`config.mk`:
```
export PLATFORM = ihp-sg13g2
export DESIGN_NAME = led_sequencer
export DESIGN_NICKNAME = d
export VERILOG_FILES = /design/src/rtl/led_sequencer_pkg.sv /design/src/rtl/led_sequencer_edge_detect.sv /design/src/rtl/led_sequencer.sv
export SDC_FILE = /design/constraint.sdc
export NUM_CORES = 1
export LEC_CHECK = 0
export BUFFER_PORTS_ARGS = -buffer_cell sg13g2_buf_2
export CORE_AREA = 22 22 85 88
export CTS_CLUSTER_DIAMETER = 30
export CTS_CLUSTER_SIZE = 6
export DETAILED_ROUTE_END_ITERATION = 7
export DIE_AREA = 0 0 107 110
export GPL_TIMING_DRIVEN = 1
export SYNTH_ARGS = -nofsm -noshare
export SYNTH_HDL_FRONTEND = slang
export SYNTH_HIERARCHICAL = 1
export SYNTH_SLANG_ARGS = --single-unit
```
`constraint.sdc`:
```
create_clock -name clock -period 1.3 [get_ports clock]
set_input_delay 0 -clock clock [delete_from_list [all_inputs] [get_ports clock]]
set_output_delay 0 -clock clock [all_outputs]
set_load 0.05 [all_outputs]
```
`src/rtl/led_sequencer_pkg.sv`:
```
// ---------------------------------------------------------------------------
// led_defs
// Shared definitions for the LED sequencer slice.
//   - mode_t : 2-bit sequencing mode encodings (also the o_mode encoding)
//   - dir_t  : ping-pong travel direction
//   - seed_* : reload patterns for each mode, as functions of the LED count
// Seed functions return a MAX_LEDS-wide word. Callers size the result to
// their own LED count with a cast.
// ---------------------------------------------------------------------------
package led_defs;

    localparam int MAX_LEDS = 32;

    typedef enum logic [1:0] {
        MODE_ROT_L = 2'd0,
        MODE_ROT_R = 2'd1,
        MODE_FLASH = 2'd2,
        MODE_PONG  = 2'd3
    } mode_t;

    typedef enum logic {
        DIR_LEFT  = 1'b0,
        DIR_RIGHT = 1'b1
    } dir_t;

    // 0...01 : single lit LED at bit 0
    function automatic logic [MAX_LEDS-1:0] seed_rot_l(input int nb);
        logic [MAX_LEDS-1:0] s;
        s = '0;
        s[0] = (nb > 0);
        return s;
    endfunction

    // 10...0 : single lit LED at the top bit
    function automatic logic [MAX_LEDS-1:0] seed_rot_r(input int nb);
        logic [MAX_LEDS-1:0] s;
        s = '0;
        s[nb-1] = 1'b1;
        return s;
    endfunction

    // all ones across the nb low bits
    function automatic logic [MAX_LEDS-1:0] seed_flash(input int nb);
        logic [MAX_LEDS-1:0] s;
        s = '1;
        return s >> (MAX_LEDS - nb);
    endfunction

    // ping-pong starts at bit 0 moving left
    function automatic logic [MAX_LEDS-1:0] seed_pong(input int nb);
        return seed_rot_l(nb);
    endfunction

endpackage

```
`src/rtl/led_sequencer_edge_detect.sv`:
```
// ---------------------------------------------------------------------------
// edge_detect
// Per-bit rising-edge detector. The delay register resets to 0, so an input
// already high when reset releases produces one rise in the first cycle.
// Ports:
//   clock   in  1   system clock
//   i_reset in  1   synchronous active-high reset
//   i_sig   in  NB  level inputs
//   o_rise  out NB  combinational rise flags (i_sig & ~registered i_sig)
// ---------------------------------------------------------------------------
module edge_detect #(
    parameter int NB = 1
) (
    input  logic          clock,
    input  logic          i_reset,
    input  logic [NB-1:0] i_sig,
    output logic [NB-1:0] o_rise
);

    logic [NB-1:0] sig_d_reg;

    always_ff @(posedge clock) begin
        if (i_reset) begin
            sig_d_reg <= '0;
        end else begin
            sig_d_reg <= i_sig;
        end
    end

    genvar gi;
    generate
        for (gi = 0; gi < NB; gi++) begin : g_rise
            assign o_rise[gi] = i_sig[gi] & ~sig_d_reg[gi];
        end
    endgenerate

endmodule

```
`src/rtl/led_sequencer.sv`:
```
// ---------------------------------------------------------------------------
// led_sequencer
// Advances an LED pattern once per rising edge of the rate-counter tick and
// lets push buttons pick one of four sequencing modes.
// Ports:
//   clock   in  1        system clock
//   i_reset in  1        synchronous active-high reset
//   i_valid in  1        tick enable (pulse or level; only its rise counts)
//   i_btn   in  NB_BTN   debounced mode buttons [0]=ROT_L [1]=ROT_R
//                        [2]=FLASH [3]=PONG
//   o_led   out NB_LEDS  registered LED pattern
//   o_mode  out 2        current mode (led_defs::mode_t encoding)
//   o_step  out 1        high the cycle o_led shows a tick-advanced value
// NB_LEDS must be in 2..MAX_LEDS; NB_BTN is fixed at 4.
// ---------------------------------------------------------------------------
module led_sequencer
    import led_defs::*;
#(
    parameter int NB_LEDS = 4,
    parameter int NB_BTN  = 4
) (
    input  logic               clock,
    input  logic               i_reset,
    input  logic               i_valid,
    input  logic [NB_BTN-1:0]  i_btn,
    output logic [NB_LEDS-1:0] o_led,
    output logic [1:0]         o_mode,
    output logic               o_step
);

    localparam logic [NB_LEDS-1:0] SEED_ROT_L = NB_LEDS'(seed_rot_l(NB_LEDS));
    localparam logic [NB_LEDS-1:0] SEED_ROT_R = NB_LEDS'(seed_rot_r(NB_LEDS));
    localparam logic [NB_LEDS-1:0] SEED_FLASH = NB_LEDS'(seed_flash(NB_LEDS));
    localparam logic [NB_LEDS-1:0] SEED_PONG  = NB_LEDS'(seed_pong(NB_LEDS));

    // ---------------------------------------------------------------
    // Edge detection
    // ---------------------------------------------------------------
    logic [0:0]        valid_rise;
    logic [NB_BTN-1:0] btn_rise;
    logic              tick;

    edge_detect #(.NB(1)) u_valid_edge (
        .clock   (clock),
        .i_reset (i_reset),
        .i_sig   (i_valid),
        .o_rise  (valid_rise)
    );

    edge_detect #(.NB(NB_BTN)) u_btn_edge (
        .clock   (clock),
        .i_reset (i_reset),
        .i_sig   (i_btn),
        .o_rise  (btn_rise)
    );

    assign tick = valid_rise[0];

    // ---------------------------------------------------------------
    // Priority encoder: lowest button index wins
    // ---------------------------------------------------------------
    logic  req_valid;
    mode_t req_mode;

    always_comb begin
        req_valid = 1'b1;
        req_mode  = MODE_ROT_L;
        if (btn_rise[0]) begin
            req_mode = MODE_ROT_L;
        end else if (btn_rise[1]) begin
            req_mode = MODE_ROT_R;
        end else if (btn_rise[2]) begin
            req_mode = MODE_FLASH;
        end else if (btn_rise[3]) begin
            req_mode = MODE_PONG;
        end else begin
            req_valid = 1'b0;
        end
    end

    logic [NB_LEDS-1:0] req_seed;

    always_comb begin
        req_seed = SEED_ROT_L;
        case (req_mode)
            MODE_ROT_L: req_seed = SEED_ROT_L;
            MODE_ROT_R: req_seed = SEED_ROT_R;
            MODE_FLASH: req_seed = SEED_FLASH;
            MODE_PONG:  req_seed = SEED_PONG;
            default:    req_seed = SEED_ROT_L;
        endcase
    end

    // ---------------------------------------------------------------
    // State registers
    // ---------------------------------------------------------------
    mode_t              mode_reg, mode_next;
    dir_t               dir_reg,  dir_next;
    logic [NB_LEDS-1:0] led_reg,  led_next;
    logic               step_reg, step_next;

    always_ff @(posedge clock) begin
        if (i_reset) begin
            mode_reg <= MODE_ROT_L;
            dir_reg  <= DIR_LEFT;
            led_reg  <= SEED_ROT_L;
            step_reg <= 1'b0;
        end else begin
            mode_reg <= mode_next;
            dir_reg  <= dir_next;
            led_reg  <= led_next;
            step_reg <= step_next;
        end
    end

    // ---------------------------------------------------------------
    // Candidate next patterns for a tick in each mode
    // ---------------------------------------------------------------
    logic [NB_LEDS-1:0] rot_l_pat;
    logic [NB_LEDS-1:0] rot_r_pat;
    logic [NB_LEDS-1:0] flash_pat;
    logic [NB_LEDS-1:0] pong_l_pat;
    logic [NB_LEDS-1:0] pong_r_pat;

    assign rot_l_pat  = {led_reg[NB_LEDS-2:0], led_reg[NB_LEDS-1]};
    assign rot_r_pat  = {led_reg[0], led_reg[NB_LEDS-1:1]};
    assign flash_pat  = ~led_reg;
    // Ping-pong shifts without wrap; the direction flip keeps it one-hot.
    assign pong_l_pat = {led_reg[NB_LEDS-2:0], 1'b0};
    assign pong_r_pat = {1'b0, led_reg[NB_LEDS-1:1]};

    // ---------------------------------------------------------------
    // Next-state mux: a request beats a same-cycle tick
    // ---------------------------------------------------------------
    always_comb begin
        mode_next = mode_reg;
        dir_next  = dir_reg;
        led_next  = led_reg;
        step_next = 1'b0;

        if (req_valid) begin
            mode_next = req_mode;
            led_next  = req_seed;
            dir_next  = DIR_LEFT;
        end else if (tick) begin
            step_next = 1'b1;
            case (mode_reg)
                MODE_ROT_L: led_next = rot_l_pat;
                MODE_ROT_R: led_next = rot_r_pat;
                MODE_FLASH: led_next = flash_pat;
                MODE_PONG: begin
                    if (dir_reg == DIR_LEFT) begin
                        led_next = pong_l_pat;
                        // Landing on the top LED turns the bounce around.
                        if (pong_l_pat[NB_LEDS-1]) begin
                            dir_next = DIR_RIGHT;
                        end
                    end else begin
                        led_next = pong_r_pat;
                        if (pong_r_pat[0]) begin
                            dir_next = DIR_LEFT;
                        end
                    end
                end
                default: led_next = led_reg;
            endcase
        end
    end

    assign o_led  = led_reg;
    assign o_mode = mode_reg;
    assign o_step = step_reg;

endmodule

```
==> PnR_summary.wiki <==
{| class="wikitable"
! Metric !! Value
|-
| Outcome || finished, final reports clean
|-
| Timing startpoint of the critical path || i_btn[1]
|-
| Transition time at the pin with the least slew margin || 252 ps
|-
| Final setup fails || 0
|-
| Reported net switching power || 172 uW
|-
| Post-CTS Setup Bufs || 0
|-
| Power per cell area || about 500 mW/mm^2
|-
| Clk network pwr share || 0.156
|-
| Buffer depth of the longest clock path || 2
|-
| Global Route Usage Sum || 0.0299
|-
| Switching share of total power || 0.206
|-
| Post-detailed-route wirelength per cell || a little over 20 um
|-
| Count of unique library cells instantiated by Yosys || 20
|-
| Post-synthesis average cell area || approximately 15 um^2
|-
| Number of hold violations in the final report || 0
|-
| Critical setup path kind || in2reg
|-
| Placement Setup Slack || 321 ps
|-
| Biggest fanout along the worst timing path || 7
|-
| Die height || around 110 um
|-
| Maximum level of the CTS H-tree || 1
|-
| Number of DRC violations after detailed-routing iteration 0 || 38
|-
| Global-route wire length before repair || around 3800 um
|-
| R2R Path Start || u_btn_edge/sig_d_reg[1]
|-
| Layout cell share with drive strength beyond 1 || 0.154
|-
| Sort of element at the end of the critical path || register
|-
| Portion of the clock cycle consumed by the worst path in the final layout || 0.873
|-
| Std cell rows || 17
|-
| Yosys synthesis warning count || 5
|-
| Number of global-route vias before repair || ~640
|-
| Number of slew-limit violations in the final report || 0
|-
| Power Internal || about 660 uW
|-
| Horizontal die dimension || 107 um
|-
| Clock period minus final worst setup slack || 1130 ps
|-
| Number of nets at the end of the flow || roughly 130
|-
| Remaining number of nets flagged by the antenna check after routing || 0
|-
| Drc violations || 0
|-
| Routed via count || roughly 700
|-
| Achievable clock frequency || 881 MHz
|-
| Portion of total power attributed to combinational logic || 0.163
|-
| Number of hold-repair buffers added at the cts stage || 9
|-
| Placeable core region || roughly 0.004 mm^2
|-
| Count of boundary I/O pins || 14
|-
| Count of inserted tapcells || 0
|-
| Setup crit start kind || primary input
|-
| TritonCTS buffer count || 3
|-
| Overflow after GRT || 0
|-
| Number of instances in the synthesized netlist || 87
|-
| CTS tree || built
|-
| Data arrival time of the critical path || approximately 1200 ps
|-
| Pin count of the biggest net entering global routing || 8
|-
| Share of power burned in registers || 0.681
|-
| Reported leakage power || ~0.15 uW
|-
| CP Data Required Time || around 1300 ps
|-
| Path class of the lowest-slack min-delay path || in2reg
|-
| Sequential area share after synthesis || 0.483
|-
| Post-CTS clock slew at the launch and capture registers of the worst setup and hold paths || roughly 70 ps
|-
| Routability Congestion || approximately 0.47
|-
| Combined area of the multi-input logic cells || around 600 um^2
|-
| Max capacitance violation total || 0
|-
| Antenna fix cells || 0
|-
| Worst vdd rail ir drop || approximately 1.7 mV
|-
| Worst slew margin || 0.899
|-
| Syn-to-layout area delta || 27.2%
|-
| Vias per Instance || 5.68
|-
| Start point of the worst hold path || i_reset
|-
| Area of the mapped netlist || 0.00132 mm^2
|-
| Final Worst Setup Slack || 165 ps
|-
| Number of instances resized during post-cts repair || 0
|-
| Total routed wirelength || between 2000 and 2500 um
|-
| Quantity of I/O buffers inserted on ports || 13
|-
| Starting density of the core || 0.326
|-
| Number of max-fanout violations in the final report || 0
|-
| Router iterations before antenna repair || 4
|-
| Register area || approximately 640 um^2
|-
| Number of synthesized register bits || 13
|-
| Die Outline Area || about 0.012 mm^2
|-
| Setup repair after global routing missed its margin || no
|-
| Antenna violations before repair || 0
|-
| Total negative slack for setup checks || 0 ps
|-
| Number of fill cells || between 200 and 300
|-
| Number of sinks handled by clock tree synthesis || 13
|-
| Clock skew || 4.83 ps
|-
| Cell at the root of the clock tree || sg13g2_buf_2
|-
| Dpl hpwl || between 1500 and 2000 um
|-
| Clock latency on the worst-skew pair || roughly 170 ps
|}
==> cells in the mapped netlist <==
library cell     count  area (um^2)
sg13g2_dfrbpq_1     13          637
sg13g2_nor3_1       13          118
sg13g2_nor2b_1      12          109
sg13g2_inv_1         7         38.1
sg13g2_nor2_1        7         50.8
sg13g2_o21ai_1       7         63.5
sg13g2_a21oi_1       4         36.3
sg13g2_a221oi_1      3         43.5
sg13g2_a22oi_1       3         32.5
sg13g2_nor2b_2       3         38.1
sg13g2_tiehi         3         21.8
sg13g2_a21o_1        2         25.4
sg13g2_buf_2         2         18.1
sg13g2_nand2b_1      2         18.1
sg13g2_and2_1        1         9.07
sg13g2_buf_4         1         14.5
sg13g2_nand3_1       1         9.07
sg13g2_nand3b_1      1         12.7
sg13g2_or2_1         1         9.07
sg13g2_or4_1         1         14.5
==> final cells by class <==
cell class	count	area share
clock buffers	3	0.0162
clock inverters	1	0.00324
inverters	7	0.0227
multi-input cells	61	0.351
flip-flops and latches	13	0.379
tie cells	13	0.0562
repair buffers	25	0.171
==> stage by stage <==
stage                     power (uW)  hold slack (ps)  utilization  area, um^2  instances
after floorplan                  665             50.4            -        1390         97
after global placement           696              159        0.371        1500        110
after detailed placement         699              164        0.371        1500        110
after CTS                        840             67.3        0.415        1680        123
after global routing             864             68.0        0.415        1680        123
final                            836             65.3        0.415        1680        123
==> logic make-up after synthesis <==
family | share of synthesized area
flops | 0.483
buf+inv | 0.0536
simple gates | 0.294
other cells | 0.0165
compound gates | 0.153
==> routing by layer <==
metal | GRT usage | up-vias | wire length [um]
Metal5 | 0 | - | 19
Metal4 | 0 | 4 | 82
Metal3 | 0.0430 | 23 | 1050
Metal2 | 0.0809 | 305 | 1330
Metal1 | - | 367 | -
==> critical path, cell delays in order <==
cell                  delay, ps
sg13g2_dlygate4sd3_1        360
sg13g2_buf_2                 80
sg13g2_nor2b_1              120
sg13g2_or4_1                320
sg13g2_nand3b_1             140
sg13g2_a221oi_1             150
==> worst paths after layout <==
path / endpoint / slack [ps] / cells after the start
max: o_led[3] / 170 / 6
min: o_mode[1] / 70 / 3
max reg2reg: o_led[3] / 280 / 4
min reg2reg: dir_reg / 360 / 2
==> power groups by stage <==
stage	combinational, uW	sequential [uW]	clock [uW]
2_1_floorplan	67.8	597	0
3_3_place_gp	117	579	0
3_5_place_dp	119	579	0
4_1_cts	136	568	136
5_1_grt	149	569	146
6_report	136	569	130
==> placed cells by master, fill, tap and decap left out, drive strengths merged <==
master,count
or4,1
nand2b,2
tiehi,13
inv,8
dfrbpq,13
o21ai,7
a21o,2
nor2,7
nand3,1
and2,1
nor3,13
a21oi,4
buf,19
a221oi,3
nor2b,15
dlygate4sd3,9
nand3b,1
a22oi,3
or2,1
Note: power is estimated with default switching activity, not from simulation.
